===== config.mk =====
export PLATFORM = asap7
export DESIGN_NAME = frame_buffer_writer_flat
export DESIGN_NICKNAME = d
export VERILOG_FILES = /design/src/rtl/frame_buffer_writer_pkg.sv /design/src/rtl/frame_buffer_writer_if.sv /design/src/rtl/fbw_pixel_counter.sv /design/src/rtl/frame_buffer_writer.sv /design/src/flat_wrapper.sv
export SDC_FILE = /design/constraint.sdc
export NUM_CORES = 1
export LEC_CHECK = 0
export BUFFER_PORTS_ARGS = -buffer_cell BUFx2_ASAP7_75t_R
export CORE_MARGIN = 1
export CORE_UTILIZATION = 30
export CORNER = TC
export CTS_CLUSTER_DIAMETER = 15
export DETAILED_ROUTE_END_ITERATION = 10
export PLACE_DENSITY = 0.62
export RECOVER_POWER = 50
export SYNTH_ARGS = -nofsm -noshare
export SYNTH_HDL_FRONTEND = slang
export SYNTH_HIERARCHICAL = 1
export SYNTH_MINIMUM_KEEP_SIZE = 0
export SYNTH_SLANG_ARGS = --single-unit
export TNS_END_PERCENT = 100

===== constraint.sdc =====
# times in ps, capacitances in fF
create_clock -name pclk -period 347 [get_ports pclk]
set_input_delay 69.4 -clock pclk [delete_from_list [all_inputs] [get_ports pclk]]
set_output_delay 69.4 -clock pclk [all_outputs]
set_load 0.5 [all_outputs]

===== src/rtl/frame_buffer_writer_pkg.sv =====
// Shared constants and FSM encoding for the frame-buffer write and read paths.
package frame_buffer_writer_pkg;

   localparam int unsigned FBW_FRAME_PIXELS = 76800;
   localparam int unsigned FBW_ADDR_W       = 18;
   localparam int unsigned FBW_PIX_W        = 5;
   localparam int unsigned FBW_CNT_W        = 8;

   typedef enum logic [1:0] {
      ST_IDLE     = 2'd0,
      ST_WAIT_SOF = 2'd1,
      ST_CAPTURE  = 2'd2,
      ST_COMMIT   = 2'd3
   } fbw_state_e;

   // Saturating increment for 8-bit event counters.
   function automatic logic [FBW_CNT_W-1:0] sat_inc8(input logic [FBW_CNT_W-1:0] v);
      return (v == {FBW_CNT_W{1'b1}}) ? v : v + FBW_CNT_W'(1);
   endfunction

endpackage


===== src/rtl/frame_buffer_writer_if.sv =====
// Frame RAM write bus: address, data, strobe and active bank.
interface frame_buffer_writer_if
   import frame_buffer_writer_pkg::*;
#(
   parameter int unsigned ADDR_W = FBW_ADDR_W,
   parameter int unsigned PIX_W  = FBW_PIX_W
);

   logic [ADDR_W-1:0] wr_addr;
   logic [PIX_W-1:0]  wr_data;
   logic              wr_en;
   logic              wr_bank;

   modport master (output wr_addr, output wr_data, output wr_en, output wr_bank);
   modport slave  (input  wr_addr, input  wr_data, input  wr_en, input  wr_bank);

endinterface


===== src/rtl/fbw_pixel_counter.sv =====
// Pixel position counter with clear, increment and last-pixel flag.
module fbw_pixel_counter
   import frame_buffer_writer_pkg::*;
#(
   parameter int unsigned FRAME_PIXELS = FBW_FRAME_PIXELS,
   parameter int unsigned ADDR_W       = FBW_ADDR_W
) (
   input  logic              pclk,
   input  logic              reset,
   input  logic              clear,
   input  logic              inc,
   output logic [ADDR_W-1:0] count,
   output logic              last_c
);

   // Compare against FRAME_PIXELS-1 so a full 2^ADDR_W frame never needs a wrap.
   localparam logic [ADDR_W-1:0] LAST = ADDR_W'(FRAME_PIXELS - 1);

   // Counter register; clear wins over increment.
   always_ff @(posedge pclk) begin
      if (reset)      count <= '0;
      else if (clear) count <= '0;
      else if (inc)   count <= count + ADDR_W'(1);
   end

   assign last_c = (count == LAST);

endmodule


===== src/rtl/frame_buffer_writer.sv =====
// Captures a pixel stream into ping-pong frame banks and swaps banks once the
// reader releases the other one. Optional frame checking: FBW_FRAME_CHECK_EN.
module frame_buffer_writer
   import frame_buffer_writer_pkg::*;
#(
   parameter int unsigned FRAME_PIXELS = FBW_FRAME_PIXELS,
   parameter int unsigned ADDR_W       = FBW_ADDR_W,
   parameter int unsigned PIX_W        = FBW_PIX_W
) (
   input  logic                        pclk,
   input  logic                        reset,
   input  logic                        capture_en,
   input  logic                        vsync,
   input  logic                        vde,
   input  logic [PIX_W-1:0]            pix_in,
   input  logic                        rd_busy,
   frame_buffer_writer_if.master       wbus,
   output logic                        frame_done,
   output logic [FBW_CNT_W-1:0]        frame_cnt
`ifdef FBW_FRAME_CHECK_EN
   ,
   output logic                        frame_err,
   output logic [FBW_CNT_W-1:0]        err_cnt
`endif
);

   fbw_state_e          state, state_nxt;
   logic                vsync_d;
   logic                sof;
   logic [ADDR_W-1:0]   count;
   logic                last_c;
   logic                cnt_clear, cnt_inc;
   logic                swap;
   logic                wr_en_nxt;
   logic [ADDR_W-1:0]   wr_addr_nxt, wr_addr_q;
   logic [PIX_W-1:0]    wr_data_nxt, wr_data_q;
   logic                wr_en_q, wr_bank_q;

   assign sof = vsync & ~vsync_d;

   fbw_pixel_counter #(
      .FRAME_PIXELS (FRAME_PIXELS),
      .ADDR_W       (ADDR_W)
   ) u_counter (
      .pclk   (pclk),
      .reset  (reset),
      .clear  (cnt_clear),
      .inc    (cnt_inc),
      .count  (count),
      .last_c (last_c)
   );

   // State register.
   always_ff @(posedge pclk) begin
      if (reset) state <= ST_IDLE;
      else       state <= state_nxt;
   end

   // vsync history for rising-edge detection.
   always_ff @(posedge pclk) begin
      if (reset) vsync_d <= 1'b0;
      else       vsync_d <= vsync;
   end

   // Next-state logic; capture_en is only honoured outside CAPTURE so a frame always completes.
   always_comb begin
      state_nxt = state;
      case (state)
         ST_IDLE:     if (capture_en) state_nxt = ST_WAIT_SOF;
         ST_WAIT_SOF: begin
            if (!capture_en) state_nxt = ST_IDLE;
            else if (sof)    state_nxt = ST_CAPTURE;
         end
         ST_CAPTURE:  if (!sof && vde && last_c) state_nxt = ST_COMMIT;
         ST_COMMIT:   if (!rd_busy) state_nxt = capture_en ? ST_WAIT_SOF : ST_IDLE;
      endcase
   end

   // Output/datapath decode; a sof inside CAPTURE restarts the frame and writes nothing.
   always_comb begin
      wr_en_nxt   = 1'b0;
      wr_addr_nxt = wr_addr_q;
      wr_data_nxt = wr_data_q;
      cnt_clear   = 1'b0;
      cnt_inc     = 1'b0;
      swap        = 1'b0;
      case (state)
         ST_WAIT_SOF: cnt_clear = capture_en & sof;
         ST_CAPTURE: begin
            if (sof) begin
               cnt_clear = 1'b1;
            end else if (vde) begin
               wr_en_nxt   = 1'b1;
               wr_addr_nxt = count;
               wr_data_nxt = pix_in;
               cnt_inc     = ~last_c;
            end
         end
         ST_COMMIT:   swap = ~rd_busy;
         default:     ;
      endcase
   end

   // Registered write bus and frame bookkeeping.
   always_ff @(posedge pclk) begin
      if (reset) begin
         wr_addr_q  <= '0;
         wr_data_q  <= '0;
         wr_en_q    <= 1'b0;
         wr_bank_q  <= 1'b0;
         frame_done <= 1'b0;
         frame_cnt  <= '0;
      end else begin
         wr_addr_q  <= wr_addr_nxt;
         wr_data_q  <= wr_data_nxt;
         wr_en_q    <= wr_en_nxt;
         wr_bank_q  <= wr_bank_q ^ swap;
         frame_done <= swap;
         frame_cnt  <= frame_cnt + FBW_CNT_W'(swap);
      end
   end

   assign wbus.wr_addr = wr_addr_q;
   assign wbus.wr_data = wr_data_q;
   assign wbus.wr_en   = wr_en_q;
   assign wbus.wr_bank = wr_bank_q;

`ifdef FBW_FRAME_CHECK_EN
   logic left_capture;
   logic err_nxt;

   // Marks the first COMMIT cycle, where continued vde means the frame ran long.
   always_ff @(posedge pclk) begin
      if (reset) left_capture <= 1'b0;
      else       left_capture <= (state == ST_CAPTURE) && (state_nxt == ST_COMMIT);
   end

   assign err_nxt = ((state == ST_CAPTURE) && sof) ||
                    ((state == ST_COMMIT) && left_capture && vde);

   // Error pulse and saturating error count.
   always_ff @(posedge pclk) begin
      if (reset) begin
         frame_err <= 1'b0;
         err_cnt   <= '0;
      end else begin
         frame_err <= err_nxt;
         if (err_nxt) err_cnt <= sat_inc8(err_cnt);
      end
   end
`endif

endmodule


===== src/flat_wrapper.sv =====
// flat-port wrapper written by rule: the top's interface ports become plain ports
module frame_buffer_writer_flat import frame_buffer_writer_pkg::*;
#(
   parameter int unsigned FRAME_PIXELS = FBW_FRAME_PIXELS,
   parameter int unsigned ADDR_W       = FBW_ADDR_W,
   parameter int unsigned PIX_W        = FBW_PIX_W
)
  (pclk, reset, capture_en, vsync, vde, pix_in, rd_busy, frame_done, frame_cnt, wbus_wr_addr, wbus_wr_data, wbus_wr_en, wbus_wr_bank);
  frame_buffer_writer_if #(.ADDR_W(ADDR_W), .PIX_W(PIX_W)) wbus_i ();
  input  logic pclk;
  input  logic reset;
  input  logic capture_en;
  input  logic vsync;
  input  logic vde;
  input  logic [PIX_W-1:0] pix_in;
  input  logic rd_busy;
  output logic frame_done;
  output logic [FBW_CNT_W-1:0] frame_cnt;
  output wire logic [$bits(wbus_i.wr_addr)-1:0] wbus_wr_addr;
  output wire logic [$bits(wbus_i.wr_data)-1:0] wbus_wr_data;
  output wire logic [$bits(wbus_i.wr_en)-1:0] wbus_wr_en;
  output wire logic [$bits(wbus_i.wr_bank)-1:0] wbus_wr_bank;
  assign wbus_wr_addr = wbus_i.wr_addr;
  assign wbus_wr_data = wbus_i.wr_data;
  assign wbus_wr_en = wbus_i.wr_en;
  assign wbus_wr_bank = wbus_i.wr_bank;
  frame_buffer_writer #(.FRAME_PIXELS(FRAME_PIXELS), .ADDR_W(ADDR_W), .PIX_W(PIX_W)) u_core (.pclk(pclk), .reset(reset), .capture_en(capture_en), .vsync(vsync), .vde(vde), .pix_in(pix_in), .rd_busy(rd_busy), .wbus(wbus_i), .frame_done(frame_done), .frame_cnt(frame_cnt));
endmodule

# Word level (Yosys, flattened, before mapping)
# Cells that the tools add are included.
# word_totals
inputBits	11
regBits	55
word_cells	49
out_inout_bits	34
# op_classes
n_reduce_logical	8
bitwise	8
n_mux	14
n_eq_ne	8
addsub	2
# op_table
cell	n
$add A18 B1 Y18 const B	1
$eq A18 B17 Y1 const B	1
$mux W2	5
$add A8 B1 Y8	1
$pmux W2 S4	1
$mux W1	7
$not A1 Y1	5
$eq A2 B2 Y1 const B	2
$ne A2 B2 Y1 const B	2
$reduce_and A4 Y1	1
$ne A3 B2 Y1 const B	1
$reduce_and A3 Y1	1
$reduce_or A3 Y1	1
$and A1 B1 Y1	2
$eq A2 B1 Y1 const B	1
$logic_and A1 B1 Y1	2
$logic_not A2 Y1	1
$ne A2 B1 Y1 const B	1
$pmux W1 S2	1
$reduce_or A2 Y1	1
$logic_not A1 Y1	1
$xor A1 B1 Y1	1

# Longest topological paths before layout
# Gate-level depths: netlist of run 1.
# depth
word_depth	7
depth_mapped	11
mapped_depth_nobuf	9

# By module
# Netlist of run 1, hierarchy kept.
# modules_own_cells
mod	cells_per_inst	area_each_um2	n_inst	seq_area_each_um2
frame_buffer_writer	210	27.498	1	10.789
fbw_pixel_counter	115	13.851	1	5.249

# Least setup slack after synthesis of run 1
# Ideal clock, no wire load.
# synth_path
path_kind	input to register
startpoint	input vsync
endpoint	register u_core.u_counter.count[7]
path_slack_ps	-8.8
cell_stages	10
t_arrival_ps	338.5
path_buffers	3
t_required_ps	329.7
setup_ps	17.3
path_cell_list	AND2x4 -> OR4x1 -> BUFx6f -> BUFx12f -> NOR2x1 -> INVx1 -> BUFx2 -> OR4x1 -> XNOR2x2 -> AND2x2
# synth_between
elab_cells_between_ends	7
classes_between	mux: 4; bitwise: 2; reduce/logical: 1
# synth_rtl
element	line	source
start, declared	flat_wrapper.sv:13	input logic vsync;
$and A1 B1 Y1	frame_buffer_writer.sv:39	assign sof = vsync & ~vsync_d;
$mux W1	frame_buffer_writer.sv:90	if (sof) begin
$mux W1	frame_buffer_writer.sv:87	case (state)
net u_core.cnt_inc	frame_buffer_writer.sv:32	logic cnt_clear, cnt_inc;
end signal, assigned	fbw_pixel_counter.sv:23	else if (inc) count <= count + ADDR_W'(1);
end, declared	fbw_pixel_counter.sv:12	output logic [ADDR_W-1:0] count,
# The timed path passes the listed nets, and every way through them passes these cells.
# A chain may end at the register's enable or synchronous reset.

# Final worst setup path of run 1
# layout_path
startpoint	register u_core.u_counter.count[4]
endpoint	register u_core.u_counter.count[7]
# layout_between
elab_chain_cells	5
elab_cells_between_ends	6
classes_between	add/sub: 1; eq/ne: 1; mux: 3; bitwise: 1
# layout_rtl
element	line	source
$eq A18 B17 Y1	fbw_pixel_counter.sv:26	assign last_c = (count == LAST);
net u_core.last_c	frame_buffer_writer.sv:31	logic last_c;
$not A1 Y1	frame_buffer_writer.sv:96	cnt_inc = ~last_c;
$mux W1	frame_buffer_writer.sv:92	end else if (vde) begin
$mux W1	frame_buffer_writer.sv:90	
$mux W1	frame_buffer_writer.sv:87	
net u_core.cnt_inc	frame_buffer_writer.sv:32	
# The timed path passes the listed nets, and every way through them passes these cells.

==> impl_metrics.env, run 1 <==
export IMPL_globalplace_congestion=0.567
export IMPL_ys_ff_latch=55
export IMPL_hold_class="in2reg"
export IMPL_wl_per_cell_um=1.60
export IMPL_p_clk_frac=0.361
export IMPL_rsz0062_at_grt="false"
export IMPL_run_status="finished, final reports clean"
export IMPL_cts_repair_resized=0
export IMPL_cts_tree="done"
export IMPL_ys_seq_area_frac=0.388
export IMPL_die_y_um=13.7
export IMPL_final_setup_skew_ps=5.16
export IMPL_ant_nets=0
export IMPL_yosysMostFrequentCell="INVx1"
export IMPL_crit_path_end_kind="register"
export IMPL_hold_ws_ps=29.2
export IMPL_yosys_warnings=34
export IMPL_power_density_nw_per_um2=7050
export IMPL_clockBufferDepth=2
export IMPL_synthTopCellsByArea="DFFHQNx1, AOI211x1, INVx1"
export IMPL_maxSlewViolCount=0
export IMPL_net_switching_power_uw=81.1
export IMPL_dieWidth_um=13.7
export IMPL_cts_setup_buffers=0
export IMPL_yosys_area_top_type_share=0.388
export IMPL_crit_arrival_ps=388
export IMPL_cp_max_fo=11
export IMPL_setup_viol=0
export IMPL_nets=383
export IMPL_initial_core_util=0.305
export IMPL_cellInternalPower_uw=256
export IMPL_period_needed_ps=331
export IMPL_fill_cells=639
export IMPL_ir_drop_mv=2.55
export IMPL_ioPinCount=45
export IMPL_grt_pass1_vias=2784
export IMPL_synth_distinct_cells=31
export IMPL_cp_required_ps=405
export IMPL_p_sw_frac=0.240
export IMPL_area_growth_pct=15.7
export IMPL_p_seq_frac=0.564
export IMPL_syn_area_um2=41.3
export IMPL_clk_pin_slew_ps=31
export IMPL_drc=0
export IMPL_core_region_area_um2=135
export IMPL_synth_top_cells_by_count="INVx1, DFFHQNx1, AND5x1, AOI211x1, BUFx2"
export IMPL_drt_initial_drc_count=55
export IMPL_post_route_period_util=0.953
export IMPL_antenna_cells=0
export IMPL_htree_levels=2
export IMPL_timing_setup_tns_ps=0
export IMPL_dpl_hpwl_um=562
export IMPL_max_freq_mhz=3020
export IMPL_multi_input_area_um2=19.6
export IMPL_firstDrtPassIters=3
export IMPL_synth_avg_cell_area_um2=0.127
export IMPL_worst_setup_path_type="reg2reg"
export IMPL_cts_sinks=55
export IMPL_placementRows=43
export IMPL_ff_latch_area_um2=16.0
export IMPL_io_buffer_count=44
export IMPL_drive_gt1_frac=0.322
export IMPL_start_kind="register"
export IMPL_async_flop_share=0
export IMPL_dieArea_um2=189
export IMPL_grt_first_pass_wirelength_um=1230
export IMPL_yosysTopAreaCell="DFFHQNx1"
export IMPL_grt_util_all_layers=0.0481
export IMPL_postCtsHoldBufs=0
export IMPL_totalWireLength_um=735
export IMPL_insertion_delay_ps=60
export IMPL_grt_max_degree=30
export IMPL_syn_num_nets=336
export IMPL_slew_headroom=0.589
export IMPL_max_cap_violations=0
export IMPL_worst_pin_slew_ps=131
export IMPL_vias=2826
export IMPL_via_per_inst=6.16
export IMPL_syn_inst=325
export IMPL_combinationalPowerShare=0.075
export IMPL_synth_flop_cell="DFFHQNx1"
export IMPL_leakage_nw=43.4
export IMPL_overflow=0
export IMPL_finalHoldViolations=0
export IMPL_cts_root_buf="BUFx4"
export IMPL_cts_buffers=5
==> final timing paths <==
path / from / end / slack [ps] / depth (start not counted)
max: u_core/u_counter/count[4] / u_core/u_counter/count[7] / 16 / 9
min: vsync / u_core/vsync_d / 29 / 2
max reg2reg: u_core/u_counter/count[4] / u_core/u_counter/count[7] / 16 / 9
min reg2reg: u_core/wbus.wr_data[3] / u_core/wbus.wr_data[3] / 58 / 1
==> per-layer routing <==
metal	wire, um	vias up	track usage	part of all wire
M6	0	0	0	0
M7	0	-	0	0
M2	325	1504	0.110	0.44
M5	16	0	0.00934	0.022
M1	-	1201	-	-
M4	31	29	0.0146	0.042
M3	361	92	0.0989	0.49
==> logic make-up (layout without fill, tap and decap cells) <==
group           Yosys count  after routing  synth area share
compound gates           55             55             0.188
xor+xnor                  7              7            0.0275
flops                    55             55             0.388
buf+inv                 104            152             0.139
simple gates            104            104             0.257
==> critical path, stage by stage, from the launching register on <==
cell and delay, ps:
DFFHQNx1 59, OR5x1 51, OR2x2 27, OR4x1 33, INVx1 17, NOR2x2 16, INVx2 22, OR4x1 41
XNOR2x2 43, AND2x2 19
==> cells in the final DEF, fill, tap and decap left out, types with 2 or more instances in the layout <==
cell type / instances
INVx1: 80
DFFHQNx1: 55
BUFx2: 47
AND5x1: 26
AOI211x1: 23
BUFx3: 15
AND2x2: 13
OR4x1: 10
AND3x1: 10
OR3x1: 10
OA21x2: 8
OR2x2: 8
OR5x1: 7
OAI21x1: 7
XNOR2x2: 6
AO21x1: 6
OA211x2: 6
BUFx4: 5
NOR2x1: 5
NAND2x1: 4
AND4x1: 4
NOR3x1: 4
INVx2: 2
AO211x2: 2
==> flip-flops by register name, summed over array words and instances, names as in the netlist <==
signal and count:
u_core/wbus.wr_en 1, u_core/frame_cnt 8, u_core/wbus.wr_data 5, u_core/vsync_d 1, u_core/wbus.wr_addr 18, u_core/u_counter/count 18
u_core/frame_done 1, u_core/wbus.wr_bank 1, u_core/state 2
==> power groups by stage <==
stage	Clock, mW	Sequential (mW)	Combinational [mW]
global route	0.128	0.190	0.0271
detailed placement	0	0.199	0.0257
CTS	0.124	0.190	0.0258
floorplan	0	0.198	0.0210
finish	0.122	0.190	0.0254
global placement	0	0.199	0.0255
==> through the flow <==
step                 util  total power, mW  setup WS (ps)  cells  instance area, um^2
floorplan               -            0.220           2.20    325                 41.4
global placement    0.344            0.224           23.1    451                 46.6
detailed placement  0.344            0.224           21.3    451                 46.6
CTS                 0.354            0.340           17.2    459                 47.9
global route        0.353            0.345           6.60    459                 47.9
finish              0.353            0.338           16.4    459                 47.9
==> layout make-up <==
class	instances	area share
inverters	82	0.0756
clock inverters	2	0.00823
clock buffers	6	0.0198
multi-input cells	166	0.410
repair buffers	62	0.0990
flip-flops and latches	55	0.335
well taps	86	0.0524
Note: power is estimated with default switching activity, not from simulation.
==> run 2, diff against run 1 <==
--- a/config.mk
+++ b/config.mk
@@ -11,6 +11,7 @@
 export CORNER = TC
 export CTS_CLUSTER_DIAMETER = 15
 export DETAILED_ROUTE_END_ITERATION = 10
+export MAX_ROUTING_LAYER = M5
 export PLACE_DENSITY = 0.62
 export RECOVER_POWER = 50
 export SYNTH_ARGS = -nofsm -noshare
==> constraint.sdc (replaced) <==
# times in ps, capacitances in fF
create_clock -name pclk -period 347 [get_ports pclk]
set_input_delay 104.1 -clock pclk [delete_from_list [all_inputs] [get_ports pclk]]
set_output_delay 104.1 -clock pclk [all_outputs]
set_load 0.5 [all_outputs]
==> run 2 against run 1 <==
  * Final area rose by 0.85%
  * Critical path depth stayed put
  * Core utilization is 0.30 points higher
  * Clock skew decreased by 0.76 ps
  * Sequential power about the same
  * Highest routed layer unchanged
==> impl_metrics.env, run 2 (synthesis results as in run 1) <==
export IMPL_run_status="finished, final reports clean"
export IMPL_placementRows=43
export IMPL_fin_area_um2=48.3
export IMPL_firstDrtPassIters=3
export IMPL_clk_pin_slew_ps=31
export IMPL_io_buffer_count=44
export IMPL_totalWireLength_um=754
export IMPL_via_per_inst=6.32
export IMPL_grt_pass1_vias=2884
export IMPL_rrSetupSlack_ps=13
export IMPL_dieWidth_um=13.7
export IMPL_m2_length_um=329
export IMPL_ant_nets=0
export IMPL_start_kind="register"
export IMPL_die_y_um=13.7
export IMPL_globalplace_congestion=0.581
export IMPL_area_growth_pct=16.7
export IMPL_cp_common_cell="OR4x1"
export IMPL_p_clk_frac=0.365
export IMPL_worst_pin_slew_ps=124
export IMPL_max_freq_mhz=3000
export IMPL_slew_headroom=0.613
export IMPL_cts_sinks=55
export IMPL_crit_arrival_ps=396
export IMPL_post_route_period_util=0.962
export IMPL_rsz0062_at_grt="false"
export IMPL_rr_endpoint="u_core/u_counter/count[7]"
export IMPL_final_setup_skew_ps=4.41
export IMPL_drive_gt1_frac=0.329
export IMPL_cp_required_ps=409
export IMPL_wl_per_cell_um=1.63
export IMPL_dieArea_um2=189
export IMPL_r2r_cells=9
export IMPL_critPathBufInv=2
export IMPL_crit_start="u_core/u_counter/count[7]"
export IMPL_cts_setup_buffers=0
export IMPL_finalHoldViolations=0
export IMPL_period_needed_ps=334
export IMPL_cts_repair_resized=0
export IMPL_mostFrequentLayoutCells="INVx1, DFFHQNx1, BUFx2"
export IMPL_p_sw_frac=0.245
export IMPL_nets=387
export IMPL_cp_max_fo=7
export IMPL_net_switching_power_uw=83.2
export IMPL_ioPinCount=45
export IMPL_ff_latch_area_um2=16.0
export IMPL_core_region_area_um2=135
export IMPL_vias=2928
export IMPL_wl_m4_um=35
export IMPL_cellInternalPower_uw=257
export IMPL_cts_tree="done"
export IMPL_multi_input_area_um2=19.6
export IMPL_crit_path_end="u_core/u_counter/count[7]"
export IMPL_grt_util_all_layers=0.0648
export IMPL_wl_m3_um=374
export IMPL_overflow=0
export IMPL_leakage_nw=44.2
export IMPL_drt_initial_drc_count=70
export IMPL_final_common_cell="INVx1"
export IMPL_worst_setup_path_type="reg2reg"
export IMPL_crit_slowest_cell="DFFHQNx1"
export IMPL_clockBufferDepth=2
export IMPL_fill_cells=648
export IMPL_initial_core_util=0.305
export IMPL_dr_max_layer_used="M5"
export IMPL_setup_viol=0
export IMPL_min_path_cells=1
export IMPL_max_cap_violations=0
export IMPL_cts_root_buf="BUFx4"
export IMPL_cts_buffers=5
export IMPL_grt_first_pass_wirelength_um=1290
export IMPL_dp_cells=455
export IMPL_crit_path_end_kind="register"
export IMPL_postCtsHoldBufs=0
export IMPL_max_stage_delay_ps=61
export IMPL_final_cells=463
export IMPL_power_density_nw_per_um2=7050
export IMPL_insertion_delay_ps=61
export IMPL_combinationalPowerShare=0.076
export IMPL_place_area_um2=47.0
export IMPL_p_seq_frac=0.559
export IMPL_maxSlewViolCount=0
export IMPL_crit_chain="OR5x1 -> OR2x2 -> OR4x1 -> INVx1 -> NOR2x2 -> INVx2 -> OR4x1 -> XNOR2x2 -> AND2x2"
export IMPL_grt_max_degree=30
export IMPL_path_delay_family="simple AND/OR/NAND/NOR gates"
export IMPL_timing_setup_tns_ps=0
export IMPL_htree_levels=2
export IMPL_reg2reg_from="u_core/u_counter/count[7]"
export IMPL_drc=0
export IMPL_dpl_hpwl_um=567
export IMPL_ir_drop_mv=2.50
export IMPL_cp_num_cells=9
export IMPL_hold_class="reg2reg"
export IMPL_antenna_cells=0
-- run 2: layer usage --
layer	global-route usage	vias up
M7	-	-
M6	-	0
M5	0.00869	0
M4	0.0148	30
M3	0.103	128
M2	0.114	1561
M1	-	1209
-- run 2: power by group through the flow --
stage	Sequential [mW]	Clock, mW	Combinational (mW)
after floorplan	0.198	0	0.0211
after global placement	0.199	0	0.0261
after detailed placement	0.199	0	0.0263
after CTS	0.190	0.126	0.0263
after global routing	0.190	0.131	0.0277
final	0.190	0.124	0.0260
-- run 2: final cells by class --
class | instances | share of cell area
Multi-Input combinational cell | 166 | 0.406
Clock inverter | 2 | 0.00816
Inverter | 82 | 0.0749
Sequential cell | 55 | 0.332
Tap cell | 86 | 0.0520
Clock buffer | 6 | 0.0196
Timing Repair Buffer | 66 | 0.107
-- run 2: worst min path at each step --
stage,slack [ps],endpoint,from
2_1_floorplan,57,u_core/wbus.wr_addr[14],u_core/wbus.wr_addr[14]
3_3_place_gp,59,u_core/wbus.wr_data[3],u_core/wbus.wr_data[3]
3_5_place_dp,58,u_core/wbus.wr_data[0],u_core/wbus.wr_data[0]
4_1_cts,59,u_core/wbus.wr_addr[9],u_core/wbus.wr_addr[9]
5_1_grt,60,u_core/wbus.wr_addr[0],u_core/wbus.wr_addr[0]
6_report,58,u_core/wbus.wr_addr[4],u_core/wbus.wr_addr[4]
-- run 2: per-stage QoR --
| step | util | power [mW] | hold WS [ps] | worst slack, ps |
|---|---|---|---|---|
| 5_1_grt | 0.356 | 0.349 | 59.6 | 1.93 |
| 2_1_floorplan | - | 0.220 | 56.7 | -27.2 |
| 4_1_cts | 0.357 | 0.343 | 58.5 | 14.8 |
| 3_3_place_gp | 0.347 | 0.225 | 58.7 | -4.13 |
| 6_report | 0.356 | 0.340 | 57.9 | 13.3 |
| 3_5_place_dp | 0.347 | 0.225 | 58.1 | -6.16 |
-- run 2: worst reg2reg max path: stages (launching register included) --
cell and delay (ps):
DFFHQNx1 61, OR5x1 59, OR2x2 29, OR4x1 33, INVx1 18, NOR2x2 16, INVx2 18, OR4x1 39
XNOR2x2 43, AND2x2 19
